$ cat config.mk
export PLATFORM = ihp-sg13g2
export DESIGN_NAME = rv32i_io_top
export DESIGN_NICKNAME = d
export VERILOG_FILES = /design/src/rtl/rv32i_io_top.sv
export SDC_FILE = /design/constraint.sdc
export NUM_CORES = 1
export LEC_CHECK = 0
export BUFFER_PORTS_ARGS = -buffer_cell sg13g2_buf_2
export CAP_MARGIN = 25
export CORE_ASPECT_RATIO = 0.6
export CORE_MARGIN = 24
export CORE_UTILIZATION = 51
export CTS_CLUSTER_DIAMETER = 60
export DETAILED_ROUTE_END_ITERATION = 10
export GPL_ROUTABILITY_DRIVEN = 0
export PLACE_DENSITY = 0.78
export SETUP_SLACK_MARGIN = 0.02
export SYNTH_ARGS = -nofsm -noshare
export SYNTH_HDL_FRONTEND = slang
export SYNTH_SLANG_ARGS = --single-unit
$ cat constraint.sdc
create_clock -name clk -period 1.26 [get_ports clk]
set_clock_uncertainty 0.1 [all_clocks]
set_input_delay 0 -clock clk [delete_from_list [all_inputs] [get_ports clk]]
set_output_delay 0 -clock clk [all_outputs]
set_load 0.01 [all_outputs]
$ cat src/rtl/rv32i_io_top.sv
// -----------------------------------------------------------------------------
// rv32i_io_top
//
// Memory-mapped IO responder for the RV32I pipeline. It is the target end of
// the memory stage's IO port. Bit 31 address qualification happens upstream,
// so only the word offset addr[7:2] is decoded here.
//
// Register map (byte offsets):
//   0x00 GPIO_OUT   r/w   drives gpio_out
//   0x04 GPIO_IN    ro    gpio_in after a two-flop synchroniser
//   0x08 TIMER      r/w   free-running up-counter; a write loads it instead
//   0x0C TIMER_CMP  r/w   compare value, resets to 0xFFFFFFFF
//   0x10 STATUS     r/w1c bit0 MATCH, bit1 FULL, bit2 EMPTY, bits[5:3] COUNT,
//                         bit6 OVF
//   0x14 TX_DATA    wo    push io_wdata[7:0] into the transmit FIFO
//   other offsets         read 0, writes ignored
//
// Ports:
//   clk        system clock
//   reset      synchronous, active-high reset
//   io_we      write strobe (full-word writes only)
//   io_addr    write word address [31:2]
//   io_wdata   write data
//   io_raddr   read word address [31:2], presented every cycle
//   io_rdata   registered read data for io_raddr of the previous cycle
//   gpio_in    asynchronous external inputs
//   gpio_out   GPIO output register
//   timer_irq  sticky timer-match flag (STATUS.MATCH)
//   tx_data    FIFO head byte
//   tx_valid   FIFO non-empty
//   tx_ready   sink takes the head byte this cycle
// -----------------------------------------------------------------------------
module rv32i_io_top #(
  parameter int FIFO_DEPTH = 4
) (
  input  logic        clk,
  input  logic        reset,
  input  logic        io_we,
  input  logic [31:2] io_addr,
  input  logic [31:0] io_wdata,
  input  logic [31:2] io_raddr,
  output logic [31:0] io_rdata,
  input  logic [31:0] gpio_in,
  output logic [31:0] gpio_out,
  output logic        timer_irq,
  output logic [7:0]  tx_data,
  output logic        tx_valid,
  input  logic        tx_ready
);

  // Pointer and occupancy widths: pointers wrap naturally at FIFO_DEPTH,
  // the count needs one extra bit to represent "full".
  localparam int PW = $clog2(FIFO_DEPTH);
  localparam int CW = PW + 1;
  localparam logic [CW-1:0] DEPTH_C = CW'(FIFO_DEPTH);

  localparam logic [5:0] OFF_GPIO_OUT  = 6'h00;
  localparam logic [5:0] OFF_GPIO_IN   = 6'h01;
  localparam logic [5:0] OFF_TIMER     = 6'h02;
  localparam logic [5:0] OFF_TIMER_CMP = 6'h03;
  localparam logic [5:0] OFF_STATUS    = 6'h04;
  localparam logic [5:0] OFF_TX_DATA   = 6'h05;

  // ---------------------------------------------------------------------------
  // State
  // ---------------------------------------------------------------------------
  logic [31:0]   r_gpio_out;
  logic [31:0]   r_sync1;
  logic [31:0]   r_sync2;
  logic [31:0]   r_timer;
  logic [31:0]   r_timer_cmp;
  logic          r_match;
  logic          r_ovf;
  logic [7:0]    r_mem [FIFO_DEPTH];
  logic [PW-1:0] r_rd_ptr;
  logic [PW-1:0] r_wr_ptr;
  logic [CW-1:0] r_count;
  logic [31:0]   r_rdata;

  // ---------------------------------------------------------------------------
  // Decode and FIFO control
  // ---------------------------------------------------------------------------
  logic [5:0]  w_wr_off;
  logic [5:0]  w_rd_off;
  logic        w_wr_gpio;
  logic        w_wr_timer;
  logic        w_wr_cmp;
  logic        w_wr_status;
  logic        w_push;
  logic        w_full;
  logic        w_empty;
  logic        w_pop;
  logic        w_push_ok;
  logic        w_ovf_set;
  logic        w_match_set;
  logic        w_match_clr;
  logic        w_ovf_clr;
  logic [31:0] w_status;
  logic [31:0] w_rdata_next;

  assign w_wr_off    = io_addr[7:2];
  assign w_rd_off    = io_raddr[7:2];

  assign w_wr_gpio   = io_we && (w_wr_off == OFF_GPIO_OUT);
  assign w_wr_timer  = io_we && (w_wr_off == OFF_TIMER);
  assign w_wr_cmp    = io_we && (w_wr_off == OFF_TIMER_CMP);
  assign w_wr_status = io_we && (w_wr_off == OFF_STATUS);
  assign w_push      = io_we && (w_wr_off == OFF_TX_DATA);

  assign w_full      = (r_count == DEPTH_C);
  assign w_empty     = (r_count == {CW{1'b0}});
  assign w_pop       = !w_empty && tx_ready;

  // A pop frees the head slot in the same edge, so a push into a full FIFO
  // is accepted whenever a pop coincides with it.
  assign w_push_ok   = w_push && (!w_full || w_pop);
  assign w_ovf_set   = w_push && w_full && !w_pop;

  // Equality is checked on the current timer value; MATCH rises one edge later.
  assign w_match_set = (r_timer == r_timer_cmp);
  assign w_match_clr = w_wr_status && io_wdata[0];
  assign w_ovf_clr   = w_wr_status && io_wdata[6];

  assign w_status = {25'd0, r_ovf, r_count, w_empty, w_full, r_match};

  // Read multiplexer: selects the register addressed by io_raddr this cycle.
  always_comb begin
    w_rdata_next = 32'd0;
    case (w_rd_off)
      OFF_GPIO_OUT:  w_rdata_next = r_gpio_out;
      OFF_GPIO_IN:   w_rdata_next = r_sync2;
      OFF_TIMER:     w_rdata_next = r_timer;
      OFF_TIMER_CMP: w_rdata_next = r_timer_cmp;
      OFF_STATUS:    w_rdata_next = w_status;
      default:       w_rdata_next = 32'd0;
    endcase
  end

  // ---------------------------------------------------------------------------
  // Registers
  // ---------------------------------------------------------------------------

  // Registered read data: one-cycle latency, matching the data RAM.
  always_ff @(posedge clk) begin
    if (reset) begin
      r_rdata <= 32'd0;
    end else begin
      r_rdata <= w_rdata_next;
    end
  end

  // GPIO output register.
  always_ff @(posedge clk) begin
    if (reset) begin
      r_gpio_out <= 32'd0;
    end else if (w_wr_gpio) begin
      r_gpio_out <= io_wdata;
    end
  end

  // Two-flop synchroniser for the asynchronous GPIO inputs.
  always_ff @(posedge clk) begin
    if (reset) begin
      r_sync1 <= 32'd0;
      r_sync2 <= 32'd0;
    end else begin
      r_sync1 <= gpio_in;
      r_sync2 <= r_sync1;
    end
  end

  // Free-running timer; a software write replaces the increment that cycle.
  always_ff @(posedge clk) begin
    if (reset) begin
      r_timer <= 32'd0;
    end else if (w_wr_timer) begin
      r_timer <= io_wdata;
    end else begin
      r_timer <= r_timer + 32'd1;
    end
  end

  // Timer compare register.
  always_ff @(posedge clk) begin
    if (reset) begin
      r_timer_cmp <= 32'hFFFF_FFFF;
    end else if (w_wr_cmp) begin
      r_timer_cmp <= io_wdata;
    end
  end

  // Sticky MATCH and OVF flags; a set in the same cycle as a W1C wins.
  always_ff @(posedge clk) begin
    if (reset) begin
      r_match <= 1'b0;
      r_ovf   <= 1'b0;
    end else begin
      r_match <= w_match_set | (r_match & ~w_match_clr);
      r_ovf   <= w_ovf_set   | (r_ovf   & ~w_ovf_clr);
    end
  end

  // FIFO storage: contents need no reset, validity is tracked by the count.
  always_ff @(posedge clk) begin
    if (w_push_ok) begin
      r_mem[r_wr_ptr] <= io_wdata[7:0];
    end
  end

  // FIFO pointers and occupancy.
  always_ff @(posedge clk) begin
    if (reset) begin
      r_rd_ptr <= {PW{1'b0}};
      r_wr_ptr <= {PW{1'b0}};
      r_count  <= {CW{1'b0}};
    end else begin
      if (w_pop) begin
        r_rd_ptr <= r_rd_ptr + PW'(1);
      end
      if (w_push_ok) begin
        r_wr_ptr <= r_wr_ptr + PW'(1);
      end
      case ({w_push_ok, w_pop})
        2'b10:   r_count <= r_count + CW'(1);
        2'b01:   r_count <= r_count - CW'(1);
        default: r_count <= r_count;
      endcase
    end
  end

  // ---------------------------------------------------------------------------
  // Outputs
  // ---------------------------------------------------------------------------
  assign io_rdata  = r_rdata;
  assign gpio_out  = r_gpio_out;
  assign timer_irq = r_match;
  assign tx_valid  = !w_empty;
  // Head entry is stable while stalled because only a pop moves r_rd_ptr.
  assign tx_data   = r_mem[r_rd_ptr];

endmodule

; ---- Word-level counts from Yosys, hierarchy flattened
; Memory sizes are Yosys's and may differ from the RTL's. A register that Yosys moved wholly into a read port is not among the register bits.
; Index checks and enable logic that the tools add are counted.
[classes]
add_sub_neg = 5
n_eq_ne = 12
n_mux = 7
n_bitwise = 6
n_reduce_logical = 19
[op_table]
columns = cell, n
row1 = 32-bit one-hot mux with 5 select lines, 1
row2 = "32-bit by 1-bit adder with 32-bit output, second input constant", 1
row3 = 32-bit equality test, 1
row4 = 32-bit 2-to-1 mux, 1
row5 = "6-bit by 2-bit equality test with 1-bit output, second input constant", 4
row6 = "6-bit by 3-bit equality test with 1-bit output, second input constant", 3
row7 = 6-bit logical NOT, 2
row8 = 1-bit logical AND, 11
row9 = "6-bit by 1-bit equality test with 1-bit output, second input constant", 1
row10 = 3-bit one-hot mux with 2 select lines, 1
row11 = "2-bit by 1-bit adder with 2-bit output, second input constant", 2
row12 = 2-bit 2-to-1 mux, 2
row13 = "3-bit by 1-bit adder with 3-bit output, second input constant", 1
row14 = "3-bit equality test, second input constant", 1
row15 = 1-bit logical NOT, 3
row16 = 3-bit logical NOT, 1
row17 = "3-bit by 1-bit subtractor with 3-bit output, second input constant", 1
row18 = 1-bit AND, 2
row19 = "2-bit by 1-bit equality test with 1-bit output, second input constant", 1
row20 = "2-bit equality test, second input constant", 1
row21 = 1-bit 2-to-1 mux, 2
row22 = 1-bit inverter, 2
row23 = 1-bit OR, 2
row24 = 2-bit nonzero test, 1
row25 = 1-bit logical OR, 1
[totals]
register_bits = 201
ramBits = 32
output_inout_bits = 74
word_cells = 61
n_memories = 1
[mem_list]
columns = memory, depth, width, rd, rd_clocked_by_memory_dff, wr, line
row1 = r_mem, 4, 8, 1, 1, 1, 74  ; logic [7:0] r_mem [FIFO_DEPTH];

; ---- Longest topological paths before layout
; Gate-level depths: netlist of the first run.
[depth]
word_depth = 7
depth_mapped = 8

; ---- Worst setup path before layout of the first run
; Ideal clock, no wire load.
[synth_timing]
path_kind = register to register
from = register r_timer[0]
to = register r_timer[24]
setup_time_ns = 0.124
arrival_time_ns = 1.024
t_required_ns = 1.036
slack_ns = 0.012
path_stages_with_launch = 9
path_buffers = 3
path_cell_list = dfrbpq_1 > buf_8 > nand4_1 > buf_4 > nor3_2 > buf_8 > nand4_1 > xor2_1 > a21oi_1
[synth_via]
elab_chain_len = 2
[synth_lines]
columns = element, line
row1 = "start, declared", 70  ; logic [31:0] r_timer;
row2 = "start signal, assigned", 177  ; r_timer <= io_wdata;
row3 = "start signal, assigned", 179  ; r_timer <= r_timer + 32'd1;
row4 = 32-bit by 1-bit adder with 32-bit output, 179
row5 = 32-bit 2-to-1 mux, 176  ; end else if (w_wr_timer) begin
; No other way between the ends.
; A chain may end at the register's enable or synchronous reset.

; ---- Worst setup path in the final report of the first run
[layout_timing]
from = register r_timer[3]
to = register r_timer[18]
; Same word-level chain as after synthesis.

==> results of run 1 <==
## layout make-up
type,instances,share of cell area (%)
Tie cell,235,6.11
Inverter,14,0.273
Clock inverter,1,0.0195
Clock buffer,45,6.30
Timing Repair Buffer,437,16.9
Multi-Input combinational cell,721,29.1
Sequential cell,235,41.3
## flip-flops by register name (all words and copies together), names as in the netlist, 2 cells and up, named ones only
| name | cells |
|---|---|
| r_rd_ptr | 2 |
| io_rdata | 32 |
| r_timer_cmp | 32 |
| r_count | 3 |
| r_mem | 32 |
| r_wr_ptr | 2 |
| r_timer | 32 |
| r_sync2 | 32 |
| gpio_out | 32 |
| r_sync1 | 32 |
## layout by cell type (no fill, tap or decap), types with 9 or more instances in the layout
cell / synthesis / final
nand2_2: 30 / 31
buf_1: 56 / 129
and4_1: 10 / 9
nor3_1: 26 / 17
nand4_1: 24 / 24
a22oi_1: 25 / 25
buf_4: 16 / 18
dfrbpq_1: 235 / 218
nand3_1: 52 / 52
buf_2: 24 / 190
dlygate4sd3_1: 0 / 76
mux2_1: 32 / 32
nor2_1: 60 / 59
nand2_1: 95 / 94
nor2b_1: 87 / 87
inv_1: 14 / 15
nand2b_1: 34 / 33
tiehi: 1 / 235
xor2_1: 17 / 17
mux4_1: 21 / 21
buf_16: 0 / 32
xnor2_1: 45 / 45
buf_8: 16 / 35
o21ai_1: 43 / 43
and2_1: 13 / 12
nor3_2: 6 / 15
a21oi_1: 49 / 48
a21oi_2: 30 / 31
dfrbpq_2: 0 / 17
## metrics by stage
stage | setup WS (ns) | setup TNS (ns) | util [%] | hold WS, ns
after floorplan | 0.0366 | 0 | - | -0.00987
after global placement | -0.0531 | -0.441 | 62.0 | 0.0529
after detailed placement | -0.123 | -1.75 | 62.0 | 0.0539
after CTS | 0.0142 | 0 | 70.1 | 0.000558
after global routing | -0.0699 | -0.616 | 70.9 | 0.0212
final | -0.00803 | -0.0251 | 70.9 | 0.00494
## worst register-to-register path, stage by stage, from the launching register on
cell and delay [ns]:
dfrbpq_2 0.19, nand4_1 0.13, buf_4 0.12, nor3_2 0.12, buf_2 0.15, nand3_1 0.11, xor2_1 0.13, a21oi_1 0.08
## how the worst min path moves through the flow
stage | depth (start not counted) | end | start
finish | 5 | gpio_out[0] | io_addr[2]
global route | 5 | gpio_out[0] | io_addr[2]
CTS | 4 | r_timer[27] | io_addr[2]
detailed placement | 2 | r_sync1[11] | gpio_in[11]
global placement | 2 | r_sync1[14] | gpio_in[14]
floorplan | 1 | r_sync1[0] | gpio_in[0]
## cells by family after synthesis
logic type / after synthesis / synth area share [%]
AND/OR/NAND/NOR: 458 / 19.9
flip-flops: 235 / 55.3
AO/OA/AOI/OAI: 148 / 7.47
buffers and inverters: 126 / 6.30
XOR/XNOR: 62 / 4.33
multiplexers: 53 / 6.64
other: 1 / 0.0349
## power breakdown
group | internal (mW) | switching (mW)
Sequential | 10.1 | 0.0485
Clock | 4.44 | 2.25
Combinational | 0.437 | 0.459
Total | 15.0 | 2.76
## repair_timing
item | in CTS | in global routing
resized for setup | 24 | 37
pin swaps | 20 | 40
endpoints found under the setup margin | 40 | 40
endpoints found under the hold margin | 169 | 0
hold buffers | 79 | 0
setup buffers | 5 | 19
## routing by layer
metal / routed length [um] / vias up / GRT usage (%)
Metal5: 81 / - / 0
Metal3: 24300 / 252 / 18.3
Metal2: 23200 / 4210 / 21.5
Metal1: - / 4825 / -
Metal4: 1220 / 8 / 0.128
==> results.cfg, run 1 <==
[setup_path]
path_buf_inv = 2
cp-start-kind = flip-flop
crit_chain = nand4_1 -> buf_4 -> nor3_2 -> buf_2 -> nand3_1 -> xor2_1 -> a21oi_1
crit_cells = 7
setup.worst_path.start = r_timer[3]
max_stage_delay_ns = 0.19
r2r_slack_ns = -0.008
crit_slowest_cell = dfrbpq_2
timing.rr.start = r_timer[3]
path_class = reg2reg
cp_top_family = simple AND/OR/NAND/NOR gates
cp_max_fo = 7
worstRegToRegCells = 7
worstPathRequired_ns = 1.33
crit_path_end = r_timer[18]
endpoint_kind = flip-flop
rr_endpoint = r_timer[18]
worstPathArrival_ns = 1.34

[power_and_ir_drop]
p_total_mw = 17.8
power.density_nw_per_um2 = 637
peakVddDrop_uv = 18200
p_leak_nw = 943

[floorplanning]
die_x_um = 309
die_area_um2 = 63100
ios = 202
dieHeight_um = 204
coreArea_um2 = 39400
tapCellCount = 0
start_util_pct = 52.8
num_rows = 40

[synthesis]
ys_seq_elements = 235
yosysTopAreaCell = dfrbpq_1
yosysTopAreaCellShare_pct = 55.3
ys_seq_area_share_pct = 55.3
syn_inst = 1083
yosysWarnings = 1
syn_avg_cell_area_um2 = 19.2
synth_cell_types = 35
yosys.cell_count.top_type = dfrbpq_1
synthFlopType = dfrbpq_1
synth_commonest_cells = dfrbpq_1 (235), nand2_1 (95), nor2b_1 (87)
synth_area_um2 = 20800
synthTopCellsByArea = dfrbpq_1 (55%), mux4_1 (3.8%), nor2b_1 (3.8%), nand2_1 (3.3%), xnor2_1 (3.1%)

[outcome]
violations = negative setup slack
status = finished with violations

[grt]
grt_overflow_total = 0
grtUsageTotal_pct = 9.92
antenna_found_initial = 0
grt_max_degree = 9
grt_pass1_wl_um = 72400
grt_pass1_vias = 9839

[placed_design]
dp.cells = 1540
hpwl_um = 37200
place_area_um2 = 24400
io_buffer_count = 153

[final_layout]
finalNonFillerCells = 1688
seq_area_um2 = 11500
nets = 1812
fill_cells = 1694
design_area_um2 = 27900
syn2layout_area_growth_pct = 34.2
drive_above_1_share_pct = 22.7
multi_input_area_um2 = 8130
antenna_cells = 0

[route]
drt-initial-drc-count = 514
avgViaCountPerCell = 5.51
ant_nets = 0
wirelength_um = 48800
drc = 0
vias = 9295
firstDrtPassIters = 4
wl_per_cell_um = 28.9

[timing]
setup_viol_count_final = 5
drv_fanout = 0
layout_min_cycle_time_ns = 1.27
grt_setup_unrepaired = true
timing.fmax_mhz = 789
slew_headroom_pct = 83.1
setup_ws_ns = -0.00803
period_share_pct = 101
hold_viol = 0
worst_slew_pin_slew_ns = 0.425
slew_viol_final = 0

[clocking]
cts_tree = built
numCtsBuffers = 40
cts_sinks = 235
cts_root_buf = buf_8
htreeDepth = 3
clk_pin_slew_ns = 0.03
cts_buffer_depth = 3
clock_latency_ns = 0.30

[flow_run]
drv_cap = 0

[min_path]
worst_hold_path_type = in2reg
Note: power is estimated with default switching activity, not from simulation.
==> run 2, diff against run 1 <==
==> constraint.sdc (replaced) <==
create_clock -name clk -period 1.26 [get_ports clk]
set_clock_uncertainty 0.1 [all_clocks]
set_input_delay 0.063 -clock clk [delete_from_list [all_inputs] [get_ports clk]]
set_output_delay 0.063 -clock clk [all_outputs]
set_load 0.01 [all_outputs]
==> run 2 against run 1 <==
  * The flow still finishes with violations (negative setup slack)
  * Design area decreased by 1.1%
  * Worst hold slack better by 0.044 ns
  * Largest cell class unchanged
  * Non-clock buffer count is 18 lower
  * Clock power is 2% lower
  * Largest power group unchanged
  * Register-to-register slack lost 0.06 ns
==> results.cfg, run 2 (same netlist as run 1, synthesis figures left out) <==
[outcome]
violations = negative setup slack
status = finished with violations

[setup_path]
r2r_slack_ns = -0.06
worstRegToRegCells = 7
rr_endpoint = r_timer[14]
cp_max_fo = 4
endpoint_kind = flip-flop
worstPathArrival_ns = 1.38
cp-start-kind = flip-flop
worstPathRequired_ns = 1.32
timing.rr.start = r_timer[3]
path_class = reg2reg

[floorplanning]
ios = 202
num_rows = 40
start_util_pct = 52.8
coreArea_um2 = 39400
tapCellCount = 0
die_area_um2 = 63100
dieHeight_um = 204
die_x_um = 309

[route]
drt-initial-drc-count = 524
wl_per_cell_um = 28.4
vias = 9119
avgViaCountPerCell = 5.47
ant_nets = 0
drc = 0
wirelength_um = 47200
firstDrtPassIters = 5

[placed_design]
io_buffer_count = 153
hpwl_um = 36700

[grt]
grt_overflow_total = 0
grt_pass1_vias = 9678
grt_max_degree = 9
grtUsageTotal_pct = 9.57
grt_pass1_wl_um = 70100
antenna_found_initial = 0

[final_layout]
nets = 1793
antenna_cells = 0
drive_above_1_share_pct = 22.7
layout_common_cells = tiehi (235), dfrbpq_1 (223), buf_2 (192)
fill_cells = 1702
syn2layout_area_growth_pct = 32.7
layout_commonest_cell = tiehi
fin_util_pct = 70.1

[timing]
period_share_pct = 105
worst_slew_pin_slew_ns = 0.296
hold_viol = 0
slew_viol_final = 0
slew_headroom_pct = 88.2
timing.fmax_mhz = 756
setup_viol_count_final = 12
setup_ws_ns = -0.0630
fin_tns_setup_ns = -0.413
drv_fanout = 0
layout_min_cycle_time_ns = 1.32
grt_setup_unrepaired = true

[clocking]
htreeDepth = 3
cts_root_buf = buf_8
numCtsBuffers = 39
cts_tree = built
clk_pin_slew_ns = 0.03
cts_buffer_depth = 3
cts_sinks = 235
clock_latency_ns = 0.29

[power_and_ir_drop]
peakVddDrop_uv = 9340
p_leak_nw = 957
power.density_nw_per_um2 = 637

[min_path]
min_path_cells = 4
holdPathEnd = r_timer[27]
hp-start = io_addr[2]
worst_hold_path_type = in2reg

[flow_run]
drv_cap = 0
run 2: through the flow:
stage	total power [mW]	cell area (um2)	instances	hold slack, ns	setup slack, ns
floorplan	10.7	22500	1317	0.0531	0.0366
global placement	11.0	24400	1533	0.116	-0.0511
detailed placement	11.0	24400	1533	0.118	-0.0771
CTS	17.6	27400	1654	0.0327	0.00295
global route	18.0	27600	1666	0.0373	-0.129
finish	17.6	27600	1666	0.0493	-0.0630
run 2: how the worst max path moves through the flow:
stage               start              end  slack [ns]
2_1_floorplan  r_timer[9]      r_timer[24]        0.04
3_3_place_gp        io_we  r_timer_cmp[13]       -0.05
3_5_place_dp        io_we  r_timer_cmp[14]       -0.08
4_1_cts        r_timer[9]      r_timer[24]       0.003
5_1_grt        r_timer[3]      r_timer[14]       -0.13
6_report       r_timer[3]      r_timer[14]       -0.06
run 2: where the power goes:
part	total (mW)	internal, mW	switching [mW]
combinational	0.876	0.430	0.446
sequential	10.2	10.1	0.0480
clock	6.53	4.32	2.21
total	17.6	14.9	2.71
run 2: metal layers:
layer	wire (um)	vias to the layer above	GRT usage [%]
Metal3	23300	233	17.6
Metal4	1190	12	0.230
Metal1	-	4795	-
Metal5	59	-	0
Metal2	22700	4079	20.7
run 2: final cells by class:
class	count	area, um2	share of cell area, %
Sequential cell	235	11500	41.8
Multi-Input combinational cell	721	8120	29.4
Clock buffer	42	1710	6.19
Tie cell	235	1710	6.18
Timing Repair Buffer	419	4470	16.2
Inverter	14	76.2	0.276
run 2: worst max-delay path, stage by stage (launching register included):
cell and delay (ns):
dfrbpq_2 0.19, buf_8 0.08, and4_2 0.21, nand4_1 0.21, buf_1 0.13, nor2_2 0.06
xnor2_1 0.13, a21oi_1 0.09
run 2: what timing repair did:
| item | 4_1_cts | 5_1_grt |
|---|---|---|
| setup buffers | 13 | 14 |
| hold endpoints to repair | 165 | 0 |
| setup endpoints to repair | 36 | 30 |
| pin swaps | 13 | 43 |
| hold buffers | 67 | 0 |
| gates resized for setup | 12 | 39 |
==> run 3, diff against run 2 <==
ABC_AREA = 1   (was default)
CORE_UTILIZATION = 50   (was 51)
==> run 3 against run 2 <==
  * The run still ends with negative setup slack unresolved
  * Global-route usage increased by 1.3 points
  * Clock power shrank 1%
  * Worst hold slack worse by 0.033 ns
  * Count of clock-buffer cells in the layout shrank 1
  * Critical path depth is 11 higher
  * Routed wire length up 8.1%
  * Die area is 5.9% lower
  * Synthesized area shrank 9.1%
  * Sequential power barely moved
  * Non-clock buffer count rose by 43
  * Largest power group unchanged
  * Highest routed layer unchanged
==> results.cfg, run 3 <==
[outcome]
status = finished with violations
violations = negative setup slack

[setup_path]
timing.rr.start = r_timer[2]
endpoint_kind = flip-flop
cp_max_fo = 3
worstPathRequired_ns = 1.32
max_stage_delay_ns = 0.20
path_buf_inv = 4
path_class = reg2reg
rr_endpoint = r_timer[29]
cp-start-kind = flip-flop
worstRegToRegCells = 18
r2r_slack_ns = -1.39
worstPathArrival_ns = 2.71
cp_top_family = simple AND/OR/NAND/NOR gates
crit_slowest_cell = nand4_1
crit_chain = buf_1 -> nand3_1 -> nor3_2 -> nand4_1 -> buf_2 -> nor3_2 -> nand4_1 -> nor3_2 -> nand4_1 -> nor3_2 -> nand4_1 -> buf_2 -> nor3_2 -> buf_2 -> nand4_1 -> nand2_1 -> nand2_2 -> a21oi_1

[placed_design]
hpwl_um = 36100
dp.cells = 1597
dp_slack_ns = -1.08
place_area_um2 = 23400
io_buffer_count = 153

[final_layout]
nets = 1867
antenna_cells = 0
design_area_um2 = 26900
layout_common_cells = tiehi (235), dfrbpq_1 (228), buf_2 (196)
drive_above_1_share_pct = 20.1
syn2layout_area_growth_pct = 42.1
layout_commonest_cell = tiehi
finalNonFillerCells = 1742
fin_util_pct = 72.6

[timing]
worst_slew_pin_slew_ns = 0.355
grt_setup_unrepaired = true
period_share_pct = 210
setup_ws_ns = -1.39
whs_ns = 0.0164
timing.fmax_mhz = 378
slew_headroom_pct = 85.8
fin_tns_setup_ns = -21.10
layout_min_cycle_time_ns = 2.65
setup_viol_count_final = 25
hold_viol = 0
slew_viol_final = 0
drv_fanout = 0

[min_path]
min_path_cells = 4
worst_hold_path_type = in2reg
holdPathEnd = r_ovf
hp-start = io_addr[4]

[route]
wl_metal4_um = 2830
wl_metal3_um = 23500
wirelength_metal2_um = 24500
firstDrtPassIters = 4
wirelength_um = 51100
vias = 10000
drc = 0
wl_per_cell_um = 29.3
avgViaCountPerCell = 5.77
drt-initial-drc-count = 887
ant_nets = 0

[synthesis]
yosys.area_share.simple_pct = 11.0
synthTopCellsByArea = dfrbpq_1 (61%), a21oi_1 (7.3%), o21ai_1 (6.4%), a22oi_1 (3.8%), inv_1 (3.3%)
synthFlopType = dfrbpq_1
yosysTopAreaCell = dfrbpq_1
synth_comb_area_leader = compound AO/OA/AOI/OAI gates
ys_seq_area_share_pct = 60.9
synth_cell_types = 25
synth-compound-area-share_pct = 18.7
synth_commonest_cells = dfrbpq_1 (235), a21oi_1 (153), o21ai_1 (133)
synth_mux_area_share_pct = 0
yosys.cell_count.top_type = dfrbpq_1
synth_area_um2 = 18900
ys_seq_elements = 235
yosysWarnings = 1
syn_avg_cell_area_um2 = 17.6
synth_xor_area_share_pct = 2.99
yosysTopAreaCellShare_pct = 60.9
syn_inst = 1075

[clocking]
clock_latency_ns = 0.29
clk_pin_slew_ns = 0.03
cts_tree = built
htreeDepth = 3
cts_root_buf = buf_8
cts_buffer_depth = 3
cts_sinks = 235
numCtsBuffers = 39

[grt]
grt_pass1_vias = 10100
grt_overflow_total = 0
grtUsageTotal_pct = 10.9
grt_max_degree = 9
antenna_found_initial = 0
grt_pass1_wl_um = 74700

[floorplanning]
num_rows = 39
die_x_um = 299
coreArea_um2 = 37000
ios = 202
die_area_um2 = 59400
tapCellCount = 0
dieHeight_um = 199
start_util_pct = 51.1

[power_and_ir_drop]
p_total_mw = 17.6
peakVddDrop_uv = 25400
p_leak_nw = 864
power.density_nw_per_um2 = 655

[flow_run]
drv_cap = 0
-- run 3: changes by cell type after synthesis, sizes merged, moves of 13 or more --
| cell | change |
|---|---|
| o21ai | +90 |
| mux4 | -21 |
| nand2 | -41 |
| inv | +101 |
| a22oi | +42 |
| nor2 | -30 |
| nand3 | -45 |
| mux2 | -32 |
| and2 | -13 |
| buf | -39 |
| nor2b | -23 |
| xnor2 | -23 |
| nand2b | -26 |
| a21oi | +75 |
-- run 3: timing repair --
action / in CTS / in global routing
setup buffers: 63 / 50
hold endpoints to repair: 154 / 0
gates resized for setup: 19 / 74
hold buffers: 67 / 0
pin swaps: 7 / 26
setup endpoints to repair: 30 / 98
-- run 3: layout make-up --
cell class | instances | area (um2)
clock buffers | 41 | 1660
clock inverters | 3 | 20.0
fillers | 1489 | 10100
inverters | 115 | 646
multi-input cells | 651 | 6420
flip-flops and latches | 235 | 11500
tie cells | 235 | 1710
repair buffers | 462 | 4890
-- run 3: layer usage --
metal | vias up | share of wire (%) | track usage (%)
Metal1 | 4942 | - | -
Metal2 | 4594 | 48 | 25.5
Metal3 | 489 | 46 | 18.6
Metal4 | 24 | 5.5 | 0.292
Metal5 | - | 0.41 | 0
-- run 3: kinds of logic after synthesis --
group,count (synthesis)
DFF,235
xor gates and xnor gates,39
other,1
buffers and inverters,188
and+or+nand+nor,243
AOI/OAI and AO/OA,369
-- run 3: where the power goes --
part | internal [mW] | switching [mW]
Clock | 4.22 | 2.24
Combinational | 0.412 | 0.508
Sequential | 10.2 | 0.0601
-- run 3: worst max path at each step --
stage	from	slack, ns	end	cells past startpoint
floorplan	r_timer[0]	-1.18	r_timer[31]	14
global placement	r_timer[0]	-0.98	r_timer[30]	17
detailed placement	r_timer[1]	-1.08	r_timer[30]	17
CTS	r_timer[1]	-1.02	r_timer[30]	18
global route	r_timer[0]	-1.50	r_timer[27]	17
finish	r_timer[2]	-1.39	r_timer[29]	18
-- run 3: worst min-delay path, delay by kind of cell --
family | cells | cell delay (ns)
and+or+nand+nor | 1 | 0.07
buffers and inverters | 1 | 0.07
AOI/OAI and AO/OA | 2 | 0.14
